--- src/rtl/pw_sequencer_pkg.sv ---
// Shared definitions for the pulsed-wave Doppler sequencer: state codes,
// counter width (tied to the data bus width) and the default burst length.
package pw_sequencer_pkg;
  localparam int DATA_BUS_W    = 16;
  localparam int SEQ_CNT_W     = DATA_BUS_W;
  localparam int SEQ_TX_CYCLES = 8;

  typedef enum logic [2:0] {
    SEQ_IDLE   = 3'd0,
    SEQ_TX     = 3'd1,
    SEQ_DELAY1 = 3'd2,
    SEQ_DEMOD  = 3'd3,
    SEQ_GATE   = 3'd4,
    SEQ_DELAY2 = 3'd5,
    SEQ_RETX   = 3'd6
  } seq_state_e;
endpackage

--- src/rtl/seq_phase_counter.sv ---
// Phase down-counter: loads max(v,1)-1 on state entry, decrements to zero
// and holds there. Also exposes the zero flag of the next count.
module seq_phase_counter #(
  parameter int CNT_WIDTH = 16
) (
  input  logic                 CLK,
  input  logic                 RST,
  input  logic                 load,
  input  logic [CNT_WIDTH-1:0] load_val,
  output logic                 zero,
  output logic                 zero_nxt
);
  logic [CNT_WIDTH-1:0] cnt, cnt_nxt;

  always_comb begin
    cnt_nxt = cnt;
    if (load)
      cnt_nxt = (load_val == '0) ? '0 : load_val - CNT_WIDTH'(1);
    else if (cnt != '0)
      cnt_nxt = cnt - CNT_WIDTH'(1);
  end

  always_ff @(posedge CLK or posedge RST)
    if (RST) cnt <= '0;
    else     cnt <= cnt_nxt;

  assign zero     = (cnt == '0);
  assign zero_nxt = (cnt_nxt == '0);
endmodule

--- src/rtl/pw_sequencer.sv ---
// Pulsed-wave Doppler frame sequencer: TX / DELAY1 / DEMOD / GATE / DELAY2 /
// RETX loop with registered enables that line up with the state register.
module pw_sequencer
  import pw_sequencer_pkg::*;
#(
  parameter int CNT_WIDTH  = SEQ_CNT_W,
  parameter int GATE_WIDTH = 8,
  parameter int TX_CYCLES  = SEQ_TX_CYCLES
) (
  input  logic                  CLK,
  input  logic                  RST,
  input  logic                  ENABLE,
  input  logic                  RX_ON,
  input  logic [1:0]            TX_ON,
  input  logic [GATE_WIDTH-1:0] GATE_LENGTH,
  input  logic [CNT_WIDTH-1:0]  STATE0VALUE,
  input  logic [CNT_WIDTH-1:0]  STATE1VALUE,
  input  logic [CNT_WIDTH-1:0]  STATE2VALUE,
  input  logic [CNT_WIDTH-1:0]  STATERVALUE,
  output logic [1:0]            TX_EN,
  output logic                  RX_EN,
  output logic                  DEMOD_EN,
  output logic                  GATE_OPEN,
  output logic                  SAMPLE_STB,
  output logic                  PRF_TICK,
  output logic [2:0]            SEQ_STATE
);
  seq_state_e            state, nxt;
  logic [CNT_WIDTH-1:0]  sh_s0, sh_s1, sh_s2, sh_sr, load_val;
  logic [GATE_WIDTH-1:0] sh_gl;
  logic                  load, zero, zero_nxt;

  seq_phase_counter #(.CNT_WIDTH(CNT_WIDTH)) u_cnt (
    .CLK(CLK), .RST(RST), .load(load), .load_val(load_val),
    .zero(zero), .zero_nxt(zero_nxt)
  );

  // ENABLE low wins over any phase advance, including on a phase's last clock.
  always_comb begin
    nxt = state;
    if (!ENABLE) nxt = SEQ_IDLE;
    else begin
      case (state)
        SEQ_IDLE:   nxt = SEQ_TX;
        SEQ_TX:     if (zero) nxt = SEQ_DELAY1;
        SEQ_DELAY1: if (zero) nxt = SEQ_DEMOD;
        SEQ_DEMOD:  if (zero) nxt = SEQ_GATE;
        SEQ_GATE:   if (zero) nxt = SEQ_DELAY2;
        SEQ_DELAY2: if (zero) nxt = SEQ_RETX;
        SEQ_RETX:   if (zero) nxt = SEQ_TX;
        default:    nxt = SEQ_IDLE;
      endcase
    end
    load = (nxt != state);
    case (nxt)
      SEQ_TX:     load_val = CNT_WIDTH'(TX_CYCLES);
      SEQ_DELAY1: load_val = sh_s0;
      SEQ_DEMOD:  load_val = sh_s1;
      SEQ_GATE:   load_val = CNT_WIDTH'(sh_gl);
      SEQ_DELAY2: load_val = sh_s2;
      SEQ_RETX:   load_val = sh_sr;
      default:    load_val = '0;
    endcase
  end

  // Outputs decode the next state so they change on the same edge as the state.
  always_ff @(posedge CLK or posedge RST) begin
    if (RST) begin
      state      <= SEQ_IDLE;
      sh_s0      <= '0;
      sh_s1      <= '0;
      sh_s2      <= '0;
      sh_sr      <= '0;
      sh_gl      <= '0;
      TX_EN      <= '0;
      RX_EN      <= 1'b0;
      DEMOD_EN   <= 1'b0;
      GATE_OPEN  <= 1'b0;
      SAMPLE_STB <= 1'b0;
      PRF_TICK   <= 1'b0;
    end else begin
      state <= nxt;
      if (nxt == SEQ_TX && state != SEQ_TX) begin
        sh_s0 <= STATE0VALUE;
        sh_s1 <= STATE1VALUE;
        sh_s2 <= STATE2VALUE;
        sh_sr <= STATERVALUE;
        sh_gl <= GATE_LENGTH;
      end
      TX_EN      <= (nxt == SEQ_TX) ? TX_ON : 2'b00;
      RX_EN      <= RX_ON && (nxt == SEQ_DEMOD || nxt == SEQ_GATE || nxt == SEQ_DELAY2);
      DEMOD_EN   <= (nxt == SEQ_DEMOD || nxt == SEQ_GATE);
      GATE_OPEN  <= (nxt == SEQ_GATE);
      SAMPLE_STB <= (nxt == SEQ_GATE) && zero_nxt;
      PRF_TICK   <= (nxt == SEQ_TX) && (state != SEQ_TX);
    end
  end

  assign SEQ_STATE = 3'(state);
endmodule

--- config.mk ---
export PLATFORM = ihp-sg13g2
export DESIGN_NAME = pw_sequencer
export DESIGN_NICKNAME = d
export VERILOG_FILES = /design/src/rtl/pw_sequencer_pkg.sv /design/src/rtl/seq_phase_counter.sv /design/src/rtl/pw_sequencer.sv
export SDC_FILE = /design/constraint.sdc
export NUM_CORES = 1
export LEC_CHECK = 0
export ABC_AREA = 0
export BUFFER_PORTS_ARGS = -buffer_cell sg13g2_buf_1
export CORE_ASPECT_RATIO = 0.5
export CORE_MARGIN = 20
export CORE_UTILIZATION = 50
export CTS_BUF_LIST = sg13g2_buf_4
export DETAILED_ROUTE_END_ITERATION = 10
export PLACE_DENSITY = 0.75
export REMOVE_ABC_BUFFERS = 1
export SYNTH_ARGS = -nofsm -noshare
export SYNTH_HDL_FRONTEND = slang
export SYNTH_SLANG_ARGS = --single-unit
export TNS_END_PERCENT = 10
--- constraint.sdc ---
create_clock -name CLK -period 1.98 [get_ports CLK]
set_input_delay 0.099 -clock CLK [delete_from_list [all_inputs] [get_ports CLK]]
set_output_delay 0.099 -clock CLK [all_outputs]
set_load 0.005 [all_outputs]
==> results of run 1 <==
## flip-flops by register name, indices dropped and copies added, names as in the netlist, 2 cells and up
name,cells
sh_s0,16
sh_s1,16
sh_s2,16
sh_sr,16
u_cnt.cnt,16
sh_gl,8
SEQ_STATE,3
TX_EN,2
## worst min-delay path by stage
stage	startpoint	end	slack, ns	depth (start not counted)
after floorplan	ENABLE	RX_EN	0.18	2
after global placement	TX_ON[0]	TX_EN[0]	0.24	3
after detailed placement	TX_ON[0]	TX_EN[0]	0.25	3
after CTS	STATE2VALUE[5]	sh_s2[5]	0.0004	2
after global routing	GATE_LENGTH[7]	sh_gl[7]	0.003	2
final	GATE_LENGTH[7]	sh_gl[7]	0.02	2
## cell type report
class / instances / area, um^2
fillers: 839 / 5700
flip-flops and latches: 98 / 4800
multi-input cells: 385 / 4650
repair buffers: 327 / 3240
clock buffers: 17 / 247
inverters: 19 / 103
clock inverters: 14 / 76.2
## cells by family after synthesis
family          count (synthesis)  share of synthesized area (%)
compound gates                106                           11.2
xor+xnor                       17                           2.47
buf+inv                        57                           5.51
flops                          98                           48.1
mux                            85                           15.5
simple gates                  177                           17.2
## power by group
part	switching, uW	total [uW]	internal [uW]
registers	129	3190	3060
logic	451	977	526
clock network	460	796	336
total	1040	4970	3930
## what timing repair did
item | in CTS | in global routing
setup buffers | 2 | 9
resized for setup | 1 | 10
endpoints found under the setup margin | 16 | 77
hold buffers | 72 | 2
pin swaps | 6 | 13
endpoints found under the hold margin | 72 | 2
## critical path, stage by stage (launching register included)
cell and delay [ns]:
dfrbpq_1 0.19, or4_1 0.24, nor4_2 0.14, buf_2 0.16, nand2_2 0.09, buf_1 0.10
buf_8 0.09, nand2b_1 0.04, nand4_1 0.20, nor4_2 0.22, nand4_1 0.17, mux2_1 0.16
mux2_2 0.14, nor3_2 0.09
## layer usage
metal	wire length (um)	vias up	track usage, %	share of wire, %
Metal1	-	2637	-	-
Metal4	1310	10	0.317	5.6
Metal3	9850	210	14.3	42
Metal2	12000	2399	22.3	52
Metal5	92	-	0.0614	0.40
## cells in the mapped netlist, types with 5 or more instances
cell      count  area share (%)
dfrbpq_1     98              48
mux2_1       81              15
o21ai_1      45             4.1
nand2_1      36             2.6
nor2_1       28             2.0
a22oi_1      27             2.9
buf_1        24             1.7
nand3_1      21             1.9
inv_1        19             1.0
nand2b_1     13             1.2
nor3_1       12             1.1
xnor2_1      12             1.7
a21o_1       11             1.4
a21oi_1      10            0.91
a221oi_1      9             1.3
nand3b_1      9             1.1
nor2b_1       9            0.82
nand4_1       7            0.76
buf_8         6             1.4
nor4_2        6             1.3
or2_1         6            0.55
xor2_1        5            0.73
## through the flow
stage / hold WS (ns) / utilization (%) / setup slack, ns / std cells
detailed placement: 0.254 / 60.8 / -0.105 / 744
global route: 0.00271 / 69.7 / -0.341 / 860
global placement: 0.244 / 60.8 / -0.0421 / 744
finish: 0.0236 / 69.7 / -0.198 / 860
floorplan: 0.181 / - / -1.44 / 502
CTS: 0.000356 / 68.9 / -0.0961 / 849
==> results.txt, run 1 <==
The initial cell density of the core is between 50% and 60%. The worst setup path is launched from a register. For this run, design rule violations remaining after detail routing come to 0. The kind of capture point of the worst setup path is a register. The most critical setup path has its startpoint at u_cnt.cnt[2]. The total number of yosys warnings came out at 1. Measured in cells, the most critical reg-to-reg path has a length of 13. In this run the critical register-to-register path is launched from u_cnt.cnt[2]. The count of distinct cell types in the synthesized netlist is 40. The data arrival time of the critical path is 2.34 ns. The destination of the critical timing path is SAMPLE_STB.

The diode insertion count for antenna repair came out at 0. The number of max-cap violations is 0. The post-synthesis cell area came out at 0.00998 mm^2.

For this run, the leading register cell type out of synthesis is dfrbpq_1. The clock tree from TritonCTS is done. The area inside the core boundary is between 0.015 and 0.02 mm^2. In this run the static leakage power is 0.459 uW. The clock root buffer is buf_4. The detailed router finished its first iteration with 326 violations. The CTS H-tree depth is 4. The final reports fail on max-fanout violations, negative setup slack. The flow ran to the end, but the final reports show violations. The fraction of layout cells with a size suffix above 1 is 9.53%. The number of antenna violations at the first check in global routing came out at 0. Global routing used 8.99% of the available tracks across all layers. The register area share after synthesis came out at 48.1%. In this run the power density over the cells is 379 mW/mm^2.

The routability-driven placement congestion ratio is 0.525. The worst setup slack for register-to-register paths came out at -0.20 ns. The total power after layout is 4970 uW. The number of hold violations in the final report came out at 0.

The net count of the finished layout came out at 926. The mean number of vias per cell came out at slightly above 6. The first-pass detailed-route iteration total came out at 5.

Buffers inserted during clock tree synthesis total 17. The number of ports placed on the die boundary came out at 88. The area of the die is 0.0336 mm^2.

Each instance of the synthesized netlist takes up on average 18.5 um^2. The tap cell instance count came out at 0. Clock latency on the worst-skew pair, taken at its later pin, is 0.30 ns. The count of nets left with antenna violations once routing finished came out at 0.

The setup TNS came out at -2.65 ns. The count of standard-cell rows came out at 25. The final worst slack is -0.198 ns. For this block, the via count after detailed routing is 5256. Clock-pin slew was measured on the worst setup and hold paths at 0.06 ns. The library cell used most frequently in the layout, excluding fill and tap cells, is buf_1. The synthesis-to-layout area growth came out at 31.4%.

The top fanout value on the critical path is 6. The type of the worst setup path is reg -> reg. The maximum vdd ir drop came out at 8.21 mV. Setup repair after global routing could not meet its margin everywhere. The vertical die dimension came out at 140 um. The final count of pins violating max slew is 0. The number of register bits inferred by synthesis came out at 98. The number of port buffers is 87. The largest net degree at the start of global routing is 17. The timing-limited maximum frequency came out at 459 MHz. The first global-routing pass estimated 35100 um of wire.

Summed over all layers, the routed wires come to 23200 um. The worst-case clock buffer depth is 2. The path class of the lowest-slack min-delay path is in -> reg.

The final non-filler cell area is 0.0131 mm^2. The number of max-fanout violations in the final report came out at 1. In the layout the commonest cells are buf_1 (218), dfrbpq_1 (98), mux2_1 (81), dlygate4sd3_1 (74), o21ai_1 (45). The total overflow reported by the global router is 0. The post-layout minimum cycle time came out at 2.18 ns. The instance area after placement came out at 0.0114 mm^2. The required time of the worst setup path is 2.15 ns. The die outline width is 240 um. Synthesis produced 540 cells. The clock sink count is 98. Dividing the detail-routed wire length by the instance count gives 27.0 um. The critical register-to-register path endpoint is SAMPLE_STB.

The number of global-route vias before repair came out at ~5300. The setup clock skew after layout came out at 0.0135 ns. The post-detailed-placement half-perimeter wirelength is 17300 um. The transition time at the pin with the least slew margin is 0.273 ns. The share of the clock period used by the worst path after layout came out at 110%.

In this run the tightest slew margin relative to its limit is 89.1%. The number of setup violations in the final report came out at 17.
Power figures use the tool's default switching activity.
==> run 2, diff against run 1 <==
--- a/config.mk
+++ b/config.mk
@@ -12,9 +12,10 @@
 export CORE_UTILIZATION = 50
 export CTS_BUF_LIST = sg13g2_buf_4
 export DETAILED_ROUTE_END_ITERATION = 10
-export PLACE_DENSITY = 0.75
+export PLACE_DENSITY = 0.76
 export REMOVE_ABC_BUFFERS = 1
 export SYNTH_ARGS = -nofsm -noshare
 export SYNTH_HDL_FRONTEND = slang
+export SYNTH_HIERARCHICAL = 1
 export SYNTH_SLANG_ARGS = --single-unit
 export TNS_END_PERCENT = 10
==> results.txt, run 2 <==
The required time of the worst setup path is 2.17 ns (+0.02 ns). The post-synthesis average cell area is 20.2 um^2 (+9.2%). The final count of pins violating max slew is 0 (unchanged).

The initial cell density of the core is 53.3% (+0.28 points). The clock latency on the worst-skew pair came out at 0.31 ns (about the same). The final-layout worst hold slack came out at 0.0202 ns (-0.00335 ns). The cell leakage power is 0.425 uW (-7.4%). Setup repair after global routing could not meet its margin everywhere. The mean number of vias per cell came out at 6.41 (+4.8%). The count of standard-cell rows was 24 (-4.0%). The Metal3 demand-to-capacity share in global routing is 13.9% (-0.38 points). The number of port buffers is 87 (unchanged). The post-layout minimum cycle time is 2.71 ns (+0.535 ns). The number of max-cap violations is 0 (unchanged). The area inside the core boundary was 0.0175 mm^2 (-7.2%). The first-pass GRT wire length is 33500 um (-4.6%). The total clock buffers created by CTS is 17 (unchanged). The number of global-route vias before repair was 4905 (-6.8%).

The top fanout value on the critical path was 6 (unchanged). The run finished, with violations left. The normalized max-slew margin is 89.0% (about the same). The vias after detailed routing came to 4966 (-5.5%). The number of antenna violations at the first check in global routing came out at 0 (unchanged). The most common cell in the synthesized netlist is dfrbpq_1. The number of ports placed on the die boundary came out at 88 (unchanged). After global routing, the most crowded layer is Metal2. The number of hold violations in the final report came out at 0 (unchanged). Counting instances in the post-synthesis netlist gives the leading cell types as dfrbpq_1 (98), mux2_1 (73), nand3_1 (43). The wire length per cell is 30.0 um (+11%). The number of setup violations in the final report is 17 (unchanged).

The post-detailed-placement half-perimeter wirelength came to 15600 um (-9.7%). The final design utilization came to 70.2% (+0.54 points). The total power after layout was 5160 uW (+3.8%). The net count of the finished layout was 841 (-9.2%). The Metal2 capacity usage during global routing was 24.0% (+1.8 points). The data arrival time of the critical path came out at 2.91 ns (+0.57 ns). The maximum vdd ir drop was 10.5 mV (+28%). The post-synthesis cell area is 0.00931 mm^2 (-6.7%). The tree is rooted in a buf_4. By area the synthesized netlist is led by dfrbpq_1 (52%), mux2_1 (14%), buf_8 (4.8%). The power per cell area came to 420 mW/mm^2 (+11%).

The tap cell instance count is 0 (unchanged). The clock tree from TritonCTS is done. The setup clock skew after layout is 0.0112 ns (-0.00235 ns). The transition time at the pin with the least slew margin is 0.275 ns (+0.00185 ns). The antenna violation net count after detailed routing is 0 (unchanged).

The count of distinct cell types in the synthesized netlist is 36 (-10%). The sum of routed wire length over all layers came out at 23200 um (about the same). The most common library cell in the layout ignoring fill and taps is buf_1. The kind of capture point of the worst setup path is a register. The number of register bits inferred by synthesis came to 98 (unchanged).

The global routing Metal4 resource utilization is 0.260% (-0.056 points). The CTS clock-pin slew for the worst setup and hold paths came out at 0.06 ns (about the same). The number of standard cells after synthesis came to 461 (-15%). The portion of synthesized cell area occupied by the leading cell type came out at 51.6% (+3.5 points). The CTS H-tree depth is 4 (unchanged). The final worst slack is -0.733 ns (-0.535 ns). The worst-case clock buffer depth is 2 (unchanged). The largest net degree at the start of global routing is 17 (unchanged). The path class of the lowest-slack min-delay path is in -> reg. The diode insertion count for antenna repair came to 0 (unchanged). The post-detailed-route DRC marker count came out at 0 (unchanged).

The type of the worst setup path is reg -> reg. The total number of yosys warnings is 4 (+3). Leaving out fill and tap cells, the most frequent cells in the layout are buf_1 (203), dfrbpq_1 (97), mux2_1 (73), dlygate4sd3_1 (72), nand3_1 (43).

The checks that failed: max-fanout violations, negative setup slack. The total track usage came out at 9.19% (+0.20 points). In the synthesized netlist the dominant register cell turns out to be dfrbpq_1.

The timing-limited maximum frequency was 369 MHz (-20%). The area of the die is 0.0318 mm^2 (-5.2%). The total overflow reported by the global router came out at 0 (unchanged).

The first-pass detailed-route iteration total is 5 (unchanged). The library cell occupying the most area in the post-synthesis netlist is dfrbpq_1. The register area share after synthesis came out at 51.6% (+3.5 points). The worst setup path is launched from a register. The synthesis-to-layout area growth is 31.7%. The number of design-rule violations left by the first detailed-router iteration is 433 (+33%). The fraction of layout cells with a size suffix above 1 came out at 9.29% (-0.24 points).

The vertical die dimension is 136 um (-2.5%). The routability-driven placement congestion ratio came out at 0.515 (-1.9%). The number of max-fanout violations in the final report came out at 1 (unchanged). The share of the clock period used by the worst path after layout came out at 137% (+27 points).

The die outline width came to 233 um (-2.9%). The clock sink count is 98 (unchanged).
## run 2: changes by cell type after synthesis, sizes merged, moves of 5 or more
cell / delta
and2: +7
nor3: -6
nand3: +22
nor2: -7
buf: -12
mux2: -12
a22oi: -7
nand2: -20
nand2b: -8
o21ai: -19
nor2b: -5
## run 2: layout make-up
cell class / count / area [um^2]
Clock buffer: 17 / 247
Clock inverter: 14 / 76.2
Fill cell: 757 / 5200
Inverter: 15 / 83.5
Multi-Input combinational cell: 322 / 3940
Sequential cell: 98 / 4800
Timing Repair Buffer: 309 / 3110
## run 2: cells by family (layout without fill, tap and decap cells)
family / count (synthesis) / in the layout / share of synthesized area (%)
AOI/OAI and AO/OA: 71 / 71 / 8.18
xor gates and xnor gates: 16 / 16 / 2.49
buffers and inverters: 41 / 355 / 6.59
DFF: 98 / 98 / 51.6
muxes: 73 / 73 / 14.2
and+or+nand+nor: 162 / 162 / 16.9
## run 2: metal layers
metal   part of all wire [%]  wire, um  vias up
Metal5                  0.43        99        -
Metal4                   7.8      1820       24
Metal3                    40      9400      268
Metal2                    51     11900     2307
Metal1                     -         -     2367
## run 2: worst paths after layout
kind | from | end | slack, ns | depth (start not counted)
max | u_cnt/cnt[5] | SAMPLE_STB | -0.73 | 16
min in group asynchronous | RST | u_cnt/cnt[12] | 0.04 | 2
max reg2reg | u_cnt/cnt[5] | SAMPLE_STB | -0.73 | 16
min | STATERVALUE[13] | sh_sr[13] | 0.02 | 2
max in group asynchronous | RST | sh_s0[7] | 1.27 | 4
min reg2reg | sh_s1[13] | sh_s1[13] | 0.33 | 1
## run 2: per-stage QoR
| stage | instances | TNS [ns] | instance area (um^2) | setup slack, ns |
|---|---|---|---|---|
| 6_report | 775 | -9.77 | 12300 | -0.733 |
| 5_1_grt | 775 | -12.16 | 12300 | -0.864 |
| 4_1_cts | 766 | -6.68 | 12100 | -0.505 |
| 3_5_place_dp | 660 | -7.91 | 10600 | -0.620 |
| 3_3_place_gp | 660 | -7.08 | 10600 | -0.576 |
| 2_1_floorplan | 435 | -100.91 | 8780 | -1.53 |
## run 2: repair_timing
action / in CTS / in global routing
gates resized for setup: 11 / 9
cloned: 0 / 0
setup buffers: 9 / 5
hold buffers: 66 / 6
endpoints found under the setup margin: 18 / 46
endpoints found under the hold margin: 66 / 6
pin swaps: 21 / 19
## run 2: power by group
part           switching, uW  internal, uW
Clock                    471           336
Combinational            475           567
Sequential               172          3130
## run 2: worst max-delay path, stage by stage, from the launching register on
cell and delay (ns):
dfrbpq_1 0.20, nor4_2 0.19, nand2_2 0.09, nor3_2 0.08, buf_2 0.13, xnor2_1 0.16
nor3_2 0.13, buf_1 0.12, a22oi_1 0.11, nand4_1 0.25, or4_1 0.31, nor4_2 0.22
buf_2 0.14, a21oi_2 0.06, a221oi_1 0.16, and4_1 0.16, and2_1 0.08
